[config.mk]
export PLATFORM = asap7
export DESIGN_NAME = pic_irq_core
export DESIGN_NICKNAME = d
export VERILOG_FILES = /design/src/rtl/pic_irq_core.sv
export SDC_FILE = /design/constraint.sdc
export NUM_CORES = 1
export LEC_CHECK = 0
export ABC_AREA = 1
export CAP_MARGIN = 20
export CELL_PAD_IN_SITES_DETAIL_PLACEMENT = 0
export CELL_PAD_IN_SITES_GLOBAL_PLACEMENT = 1
export CORE_MARGIN = 2
export CORE_UTILIZATION = 50
export CORNER = BC
export CTS_CLUSTER_SIZE = 12
export DETAILED_ROUTE_END_ITERATION = 10
export DONT_BUFFER_PORTS = 1
export HOLD_SLACK_MARGIN = 5.0
export PLACE_DENSITY = 0.92
export SYNTH_ARGS = -nofsm -noshare
export SYNTH_HDL_FRONTEND = slang
export SYNTH_SLANG_ARGS = --single-unit
[constraint.sdc]
# times in ps, capacitances in fF
create_clock -name clk -period 480 [get_ports clk]
set_input_delay 72 -clock clk [delete_from_list [all_inputs] [get_ports clk]]
set_output_delay 72 -clock clk [all_outputs]
set_load 2 [all_outputs]
[src/rtl/pic_irq_core.sv]
// rtl/pic_irq_core.sv - Interrupt core: IMR/IRR/ISR, edge/level detect, nested/rotating priority.
module pic_irq_core #(
  parameter  int N_IRQ = 8,
  localparam int ID_W  = $clog2(N_IRQ)
) (
  input  logic             clk,
  input  logic             rst_n,
  input  logic [N_IRQ-1:0] irq,
  input  logic             ltim,
  input  logic             imr_wr,
  input  logic [N_IRQ-1:0] data,
  input  logic             rotate,
  input  logic             eoi,
  input  logic             inta,
  output logic             int_req,
  output logic [ID_W-1:0]  vec,
  output logic [N_IRQ-1:0] imr,
  output logic [N_IRQ-1:0] irr,
  output logic [N_IRQ-1:0] isr
);

  localparam logic [ID_W-1:0] LP_RESET = ID_W'(N_IRQ - 1);

  logic [N_IRQ-1:0] imr_q, imr_d;
  logic [N_IRQ-1:0] irr_q, irr_d;
  logic [N_IRQ-1:0] isr_q, isr_d;
  logic [N_IRQ-1:0] irq_q, irq_d;
  logic             int_q, int_d;
  logic [ID_W-1:0]  w_q, w_d;
  logic [ID_W-1:0]  vec_q, vec_d;
  logic [ID_W-1:0]  lp_q, lp_d;

  logic [N_IRQ-1:0] edge_det;
  logic [N_IRQ-1:0] cand_v;
  logic [N_IRQ-1:0] grant_mask;
  logic [N_IRQ-1:0] eoi_mask;
  logic [ID_W-1:0]  cand;
  logic [ID_W-1:0]  isr_top;
  logic             qual;
  logic             grant;
  logic             eoi_hit;

  // Scan starts just above the lowest-priority line and wraps.
  function automatic logic [ID_W-1:0] pick(input logic [N_IRQ-1:0] v,
                                           input logic [ID_W-1:0]  lp);
    logic [ID_W-1:0] r;
    logic [ID_W-1:0] sel;
    logic            hit;
    int              idx;
    r   = '0;
    hit = 1'b0;
    for (int k = 0; k < N_IRQ; k++) begin
      idx = int'(lp) + 1 + k;
      if (idx >= N_IRQ) idx = idx - N_IRQ;
      sel = ID_W'(idx);
      if (!hit && v[sel]) begin
        hit = 1'b1;
        r   = sel;
      end
    end
    return r;
  endfunction

  // Rank 0 is the highest priority under the current lowest-priority pointer.
  function automatic int rank(input logic [ID_W-1:0] idx, input logic [ID_W-1:0] lp);
    if (int'(idx) > int'(lp)) return int'(idx) - int'(lp) - 1;
    return int'(idx) + N_IRQ - 1 - int'(lp);
  endfunction

  always_comb begin
    edge_det   = irq & ~irq_q;
    cand_v     = irr_q & ~imr_q;
    cand       = pick(cand_v, lp_q);
    isr_top    = pick(isr_q, lp_q);
    qual       = (|cand_v) && ((isr_q == '0) || (rank(cand, lp_q) < rank(isr_top, lp_q)));
    grant      = inta & int_q;
    grant_mask = grant ? (N_IRQ'(1) << w_q) : '0;
    eoi_hit    = eoi & (|isr_q);
    eoi_mask   = eoi_hit ? (N_IRQ'(1) << isr_top) : '0;

    irq_d = irq;
    irr_d = ltim ? (irq & ~grant_mask) : ((irr_q & ~grant_mask) | edge_det);
    // EOI works on the pre-cycle ISR; a simultaneous grant bit is then OR-ed in.
    isr_d = (isr_q & ~eoi_mask) | grant_mask;
    lp_d  = (eoi_hit && rotate) ? isr_top : lp_q;
    imr_d = imr_wr ? data : imr_q;
    vec_d = grant ? w_q : vec_q;
    // A grant forces one idle cycle so the same line cannot be acknowledged twice.
    int_d = qual & ~grant;
    w_d   = cand;
  end

  always_ff @(posedge clk or negedge rst_n) begin
    if (!rst_n) begin
      imr_q <= '0;
      irr_q <= '0;
      isr_q <= '0;
      irq_q <= '0;
      int_q <= 1'b0;
      w_q   <= '0;
      vec_q <= '0;
      lp_q  <= LP_RESET;
    end else begin
      imr_q <= imr_d;
      irr_q <= irr_d;
      isr_q <= isr_d;
      irq_q <= irq_d;
      int_q <= int_d;
      w_q   <= w_d;
      vec_q <= vec_d;
      lp_q  <= lp_d;
    end
  end

  assign int_req = int_q;
  assign vec     = vec_q;
  assign imr     = imr_q;
  assign irr     = irr_q;
  assign isr     = isr_q;

endmodule

==> run metrics, run 1 <==
drt first pass iters 4; full die area 246 um^2; fraction of layout cells with a size suffix above 1 0.0877; clk sinks 42; # hold bufs at CTS 0; Post-CTS Setup Repair Bufs 0; Seq/Total Area, Yosys 0.233; relative slew slack 0.692; Max Cap Viol 0; top cell type by total area after synthesis DFFASRHQNx1; DR WL M3 739 um; Crit path top cell by count AOI21x1; gr usage total 0.0732; Worst Setup End Kind flop; Yosys cell types 34; multi-input logic area 46.5 um^2; number of remaining DRC errors 0; Crit Path Class flop to flop; CTS tree done; clock root buffer BUFx4; antenna-violating nets left 0; Compound-Gate Fraction of Synth Area 0.317; Worst Tran Pin Value 98.6 ps; CP max FO 21; H-tree levels 2; outcome complete, no violations; Setup Skew 2.94 ps; FP Rows 42; Yosys warnings 1; grt total ovfl 0; Final setup viols 0; Mapped Avg Cell Area 0.118 um^2; Hold Violations, Final 0; Tcrit/Tclk final 0.926; data arrival time of the worst path 475 ps; Starting Density 0.519; Synth Instances 577; io pins 51; number of global-route vias before repair 4642; DR WL/cell 2.11 um; min Tclk post-route 444 ps; Largest stage delay, worst path 84 ps; Clock Tree Buf Depth 2; Iter 0 DRT Violations 78; mapped cell area 68.4 um^2; fillcell total 681; largest net degree at the start of global routing 43; RePlAce Congestion 0.590; Die W 15.7 um; unrepaired setup endpoints after global routing no; Die Y 15.7 um; Seq. cell area 15.9 um^2; HPWL Detailed 1230 um; worst min path class input port to asynchronous set/reset pin; Critical-path top delay cell DFFASRHQNx1; core area 132 um^2; wire length on M2 516 um; Critical Path RT 511 ps; top post-synthesis cells by area DFFASRHQNx1, OAI21x1, AOI21x1, NOR2x1, NAND2x1; Main synth FF type DFFASRHQNx1; DR WL M4 173 um; adder-cell area share of the yosys netlist 0; total negative slack 0 ps; Post-Route WL 1480 um; n_diodes 0; Num CTS Buffers 5; Nets 638; largest family of logic cells by synthesized area simple AND/OR/NAND/NOR gates; Area Overhead vs Synth 6.46%; area fraction of the dominant cell type after synthesis 0.233; simple-gate share of the synthesized area 0.350; XOR/XNOR Fraction of Synth Area 0.0141; CP Launch Type flop; max frequency 2.25 GHz; first-pass GRT wire length 2340 um; async set-reset flop share out of synthesis 1.00; Clock transition at path regs 19 ps; cells on worst reg2reg path 17; Critical Path, Cell by Cell BUFx3 > NOR2x1 > AOI21x1 > OAI21x1 > NAND2x2 > INVx3 > NAND3x2 > NOR3x2 > NAND3x1 > OAI21x1 > OAI21x1 > INVx3 > NAND3x1 > AOI21x1 > NOR2x1 > AOI21x1 > AOI21x1; Yosys reg bits 42; via count 5063; drt via density 7.23; Worst-Skew Late Latency 43 ps; Post-CTS Resized 0; Port Buf Inserts 0; Final Max Tran Viols 0
metal layers:
layer,track usage,part of all wire,vias to the layer above
M5,0.0182,0.033,0
M7,0,0,-
M3,0.148,0.50,321
M1,-,-,1930
M2,0.160,0.35,2771
M6,0,0,0
M4,0.0285,0.12,41
state kept, by name, indices dropped and copies added, names as in the netlist:
name     cells
imr          8
irq_q        8
irr          8
isr          8
lp_q         3
vec          3
w_q          3
int_req      1
worst max-delay path, delay by kind of cell (launching register included):
kind | cells | cell delay, ps
AO/OA/AOI/OAI | 7 | 136
buffers and inverters | 3 | 69
flip-flops | 1 | 84
AND/OR/NAND/NOR | 7 | 135
logic make-up (layout without fill, tap and decap cells):
kind of cell	after synthesis	in the layout
AND/OR/NAND/NOR	231	231
AO/OA/AOI/OAI	192	192
buffers and inverters	105	103
flip-flops	42	42
XOR/XNOR	6	6
other	1	42
area by class of cell:
type / instances / area share
clock buffers: 7 / 0.0134
clock inverters: 1 / 0.00441
inverters: 87 / 0.0559
multi-input cells: 429 / 0.639
flip-flops and latches: 42 / 0.219
well taps: 84 / 0.0337
tie cells: 42 / 0.0252
repair buffers: 8 / 0.00962
path summary, 6_finish.rpt:
path                       slack, ps       end     start
setup / recovery                  36   int_req   lp_q[0]
hold / removal                     8    imr[6]     rst_n
setup reg to reg                  36   int_req   lp_q[0]
hold reg to reg                   53    irr[6]  irq_q[6]
max in group asynchronous        430   lp_q[2]     rst_n
min in group clk                  15  irq_q[4]    irq[4]
placed cells by master, fill, tap and decap left out, types with 2 or more instances in the layout:
cell / Yosys / layout
NOR3x1: 12 / 12
AND2x2: 5 / 5
OR4x1: 2 / 2
NAND2x1: 73 / 73
BUFx4: 0 / 5
AO21x1: 33 / 33
BUFx3: 2 / 8
OAI21x1: 78 / 78
NAND3x2: 2 / 2
AO22x1: 12 / 12
NOR3x2: 2 / 2
INVx1: 76 / 76
NOR2x1: 83 / 83
AND3x1: 20 / 20
AND4x1: 2 / 2
INVx2: 6 / 6
DFFASRHQNx1: 42 / 42
NOR2x2: 3 / 3
NAND3x1: 19 / 19
TIEHIx1: 1 / 42
BUFx12: 0 / 2
OA21x2: 3 / 3
XOR2x2: 5 / 5
INVx3: 4 / 4
AOI21x1: 63 / 63
NAND2x2: 6 / 6
through the flow:
step	instances	utilization	hold slack [ps]	instance area [um^2]	worst slack, ps
after detailed placement	692	0.543	54.3	71.5	39.5
after floorplan	618	-	46.2	70.2	114
after global routing	700	0.553	5.25	72.8	19.0
after global placement	692	0.543	53.8	71.5	48.9
after CTS	700	0.553	8.35	72.8	38.3
final	700	0.553	8.18	72.8	35.7
synth_stat cells, types with 3 or more instances:
| cell | number |
|---|---|
| NAND2x2 | 6 |
| INVx2 | 6 |
| XOR2x2 | 5 |
| AND2x2 | 5 |
| OAI21x1 | 78 |
| NOR2x2 | 3 |
| NAND2x1 | 73 |
| AO21x1 | 33 |
| NAND3x1 | 19 |
| AND3x1 | 20 |
| INVx3 | 4 |
| NOR2x1 | 83 |
| BUFx2 | 9 |
| BUFx6f | 6 |
| AOI21x1 | 63 |
| NOR3x1 | 12 |
| INVx1 | 76 |
| AO22x1 | 12 |
| DFFASRHQNx1 | 42 |
| OA21x2 | 3 |
Power of run 1 is not shown: default switching activity piles up to over one toggle a cycle in this logic, so the estimate is an artifact.
==> inputs of run 2 (changes only) <==
==> constraint.sdc (replaced) <==
# times in ps, capacitances in fF
create_clock -name clk -period 432 [get_ports clk]
set_input_delay 64.8 -clock clk [delete_from_list [all_inputs] [get_ports clk]]
set_output_delay 64.8 -clock clk [all_outputs]
set_load 2 [all_outputs]
==> run 2 against run 1 <==
Compared with the run above:
- register-to-register slack got worse by 16 ps
- clock skew is 0.30 ps higher
- first-iteration DRC count grew 35%
- sequential share of layout area fell by 0.16 points
==> run metrics, run 2 (same netlist as run 1, synthesis figures left out) <==
number of remaining DRC errors 0; full die area 246 um^2; grt total ovfl 0; Num CTS Buffers 5; DR WL/cell 2.14 um; max frequency 2.42 GHz; fraction of layout cells with a size suffix above 1 0.0950; io pins 51; Clock Tree Buf Depth 2; H-tree levels 2; CTS tree done; n_diodes 0; largest net degree at the start of global routing 27; clock root buffer BUFx4; total negative slack 0 ps; Max Cap Viol 0; Tcrit/Tclk final 0.955; Hold Violations, Final 0; Die Y 15.7 um; gr usage total 0.0751; unrepaired setup endpoints after global routing no; Iter 0 DRT Violations 105; Worst Setup End Kind flop; relative slew slack 0.725; drt first pass iters 3; Clock transition at path regs 21 ps; Critical Path RT 463 ps; Place WS 33.9 ps; placed cell area 71.9 um^2; Nets 643; WHS 6.76 ps; most common cell after layout, fill and taps aside NOR2x1; Post-CTS Resized 0; antenna-violating nets left 0; Post-Route WL 1510 um; Setup Skew 3.25 ps; CP Launch Type flop; Die W 15.7 um; Final setup viols 0; drt via density 7.17; via count 5054; Worst Tran Pin Value 87.9 ps; core area 132 um^2; Post-CTS Setup Repair Bufs 0; FP Rows 42; Area Overhead vs Synth 7.23%; commonest cells after routing, fill and taps aside NOR2x1, OAI21x1, INVx1; number of global-route vias before repair 4731; Worst-Skew Late Latency 44 ps; CP max FO 16; # hold bufs at CTS 2; HPWL Detailed 1270 um; Final WS setup 19.2 ps; multi-input logic area 46.5 um^2; clk sinks 42; data arrival time of the worst path 444 ps; worst min path class input port to flop; cell area after layout 73.3 um^2; min Tclk post-route 413 ps; Starting Density 0.519; RePlAce Congestion 0.617; Crit Path Class flop to flop; fillcell total 714; Final Max Tran Viols 0; Port Buf Inserts 0; outcome complete, no violations; first-pass GRT wire length 2410 um; Seq. cell area 15.9 um^2
run 2: worst max-delay path, stage by stage, from the launching register on:
cell and delay (ps):
DFFASRHQNx1 44, BUFx6f 22, XNOR2x2 52, NOR2x1 22, OAI21x1 14, NAND2x1 22
NOR2x1 21, NAND3x2 26, NOR2x2 18, NAND2x2 13, NAND2x2 9, INVx2 6
OAI21x1 19, OAI21x1 23, INVx3 11, NAND3x1 12, AOI21x1 10, NOR2x1 14
AOI21x1 12, AOI21x1 9
run 2: final timing paths:
path,from,endpoint,depth (start not counted),slack (ps)
worst max-delay path,lp_q[0],int_req,19,19
worst min-delay path,irq[0],irq_q[0],0,7
worst max register to register,lp_q[0],int_req,19,19
worst min register to register,irq_q[4],irr[4],2,53
max in group asynchronous,rst_n,lp_q[0],1,369
min in group asynchronous,rst_n,imr[6],1,27
run 2: per-layer routing:
metal | track usage | routed length (um)
M6 | 0 | 0
M3 | 0.156 | 758
M5 | 0.0165 | 45
M2 | 0.160 | 514
M7 | 0 | 0
M4 | 0.0302 | 191
run 2: metrics by stage:
step,utilization,cells
6_report,0.557,705
5_1_grt,0.557,705
4_1_cts,0.557,705
3_5_place_dp,0.546,695
3_3_place_gp,0.546,695
2_1_floorplan,-,618
run 2: area by class of cell:
| cell class | count | share of cell area |
|---|---|---|
| clock buffers | 7 | 0.0133 |
| clock inverters | 1 | 0.00438 |
| inverters | 87 | 0.0555 |
| multi-input cells | 429 | 0.634 |
| flip-flops and latches | 42 | 0.217 |
| well taps | 84 | 0.0334 |
| tie cells | 42 | 0.0251 |
| repair buffers | 13 | 0.0167 |
Power of run 2 is left out for the same reason.
==> inputs of run 3 (changes only) <==
--- a/config.mk
+++ b/config.mk
@@ -17,6 +17,7 @@
 export DONT_BUFFER_PORTS = 1
 export HOLD_SLACK_MARGIN = 5.0
 export PLACE_DENSITY = 0.92
+export SETUP_SLACK_MARGIN = 30.0
 export SYNTH_ARGS = -nofsm -noshare
 export SYNTH_HDL_FRONTEND = slang
 export SYNTH_SLANG_ARGS = --single-unit
==> run 3 against run 2 <==
Compared with the run above:
- count of clock-buffer cells in the layout unchanged
- fmax rose by 6.3%
- critical path type unchanged
- first-iteration DRC count increased by 10%
- critical endpoint unchanged
- hold slack gained 0.055 ps
- global-route usage is the same
- largest cell class unchanged
- worst setup slack better by 24 ps
- core utilization grew 2.7 points
==> run metrics, run 3 (same netlist as run 1, synthesis figures left out) <==
outcome complete, no violations; Critical Path, Cell by Cell BUFx3 > XOR2x2 > BUFx3 > INVx3 > AOI21x1 > NOR2x1 > NAND2x1 > NOR3x1 > NAND2x1 > AND2x2 > OAI21x1 > NAND2x1 > NAND2x1 > NAND3x1 > AOI21x1 > NOR2x1 > AOI21x1 > AOI21x1; H-tree levels 2; WP buf/inv 3; Final Max Tran Viols 0; drt first pass iters 3; data arrival time of the worst path 420 ps; Crit Reg-Reg Startpoint lp_q[2]; clk sinks 42; Final setup viols 0; number of remaining DRC errors 0; FP Rows 42; DR WL/cell 2.10 um; CP Launch Type flop; via count 5221; fraction of layout cells with a size suffix above 1 0.144; Worst-Skew Late Latency 44 ps; Die Y 15.7 um; clock root buffer BUFx4; gr usage total 0.0751; Setup Skew 3.25 ps; relative slew slack 0.727; Iter 0 DRT Violations 116; HPWL Detailed 1270 um; CP max FO 11; Clock transition at path regs 21 ps; number of global-route vias before repair 4731; commonest cells after routing, fill and taps aside NOR2x1, OAI21x1, INVx1; Port Buf Inserts 0; largest net degree at the start of global routing 27; antenna-violating nets left 0; crit-path leading delay family simple AND/OR/NAND/NOR gates; Crit Path Class flop to flop; r2r setup slk 44 ps; Critical-path top delay cell DFFASRHQNx1; Min-Delay Path Depth 0; Starting Density 0.519; Tcrit/Tclk final 0.899; Worst Tran Pin Value 87.2 ps; n_diodes 0; HP Start irq[0]; Reg-to-Reg End int_req; grt total ovfl 0; Nets 677; cells on worst reg2reg path 18; RePlAce Congestion 0.617; Largest stage delay, worst path 45 ps; max frequency 2.57 GHz; io pins 51; Num CTS Buffers 5; Post-Route WL 1550 um; unrepaired setup endpoints after global routing no; most common cell after layout, fill and taps aside NOR2x1; Area Overhead vs Synth 12.5%; Hold Violations, Final 0; worst hold endpoint irq_q[0]; core area 132 um^2; worst min path class input port to flop; Clock Tree Buf Depth 2; Worst Setup End Kind flop; full die area 246 um^2; CTS tree done; Critical Path RT 463 ps; min Tclk post-route 388 ps; total negative slack 0 ps; Max Cap Viol 0; drt via density 7.06; first-pass GRT wire length 2410 um; Die W 15.7 um
==> run 3: cell types whose count changed in the layout (fill, tap and decap cells not counted), sizes merged <==
cell / delta
CKINVDC: +1
INV: -1
BUF: +34
==> run 3: per-layer routing <==
metal | track usage | vias to the layer above | routed length, um
M7 | 0 | - | 0
M6 | 0 | 0 | 0
M5 | 0.0165 | 2 | 48
M4 | 0.0302 | 41 | 189
M3 | 0.156 | 321 | 789
M2 | 0.160 | 2850 | 524
M1 | - | 2007 | -
==> run 3: worst max path at each step <==
stage | from | endpoint | slack [ps] | cells past startpoint
5_1_grt | lp_q[0] | int_req | 30 | 20
4_1_cts | lp_q[0] | int_req | 32 | 18
3_5_place_dp | lp_q[0] | int_req | 34 | 18
6_report | lp_q[2] | int_req | 44 | 18
3_3_place_gp | lp_q[0] | int_req | 38 | 19
2_1_floorplan | lp_q[2] | int_req | 66 | 20
==> run 3: timing repair <==
action | in CTS | in global routing
setup buffers | 0 | 34
hold buffers | 2 | 0
setup endpoints to repair | 0 | 3
resized for setup | 0 | 9
endpoints found under the hold margin | 26 | 0
==> run 3: cell type report <==
cell class | instances | area [um^2]
Multi-Input combinational cell | 429 | 46.5
Sequential cell | 42 | 15.9
Timing Repair Buffer | 47 | 4.55
Tie cell | 42 | 1.84
Inverter | 87 | 4.32
Tap cell | 84 | 2.45
Clock buffer | 7 | 0.977
Clock inverter | 1 | 0.321
Fill cell | 703 | 54.8
==> run 3: metrics by stage <==
stage          utilization  cell area (um^2)  hold WS [ps]  instances  setup slack [ps]
2_1_floorplan            -              70.2          39.0        618              66.0
3_3_place_gp         0.546              71.9          49.2        695              38.0
3_5_place_dp         0.546              71.9          48.9        695              33.9
4_1_cts              0.557              73.3          6.73        705              31.6
5_1_grt              0.584              76.9          5.02        739              30.3
6_report             0.584              76.9          6.81        739              43.6
Power of run 3 is left out for the same reason.
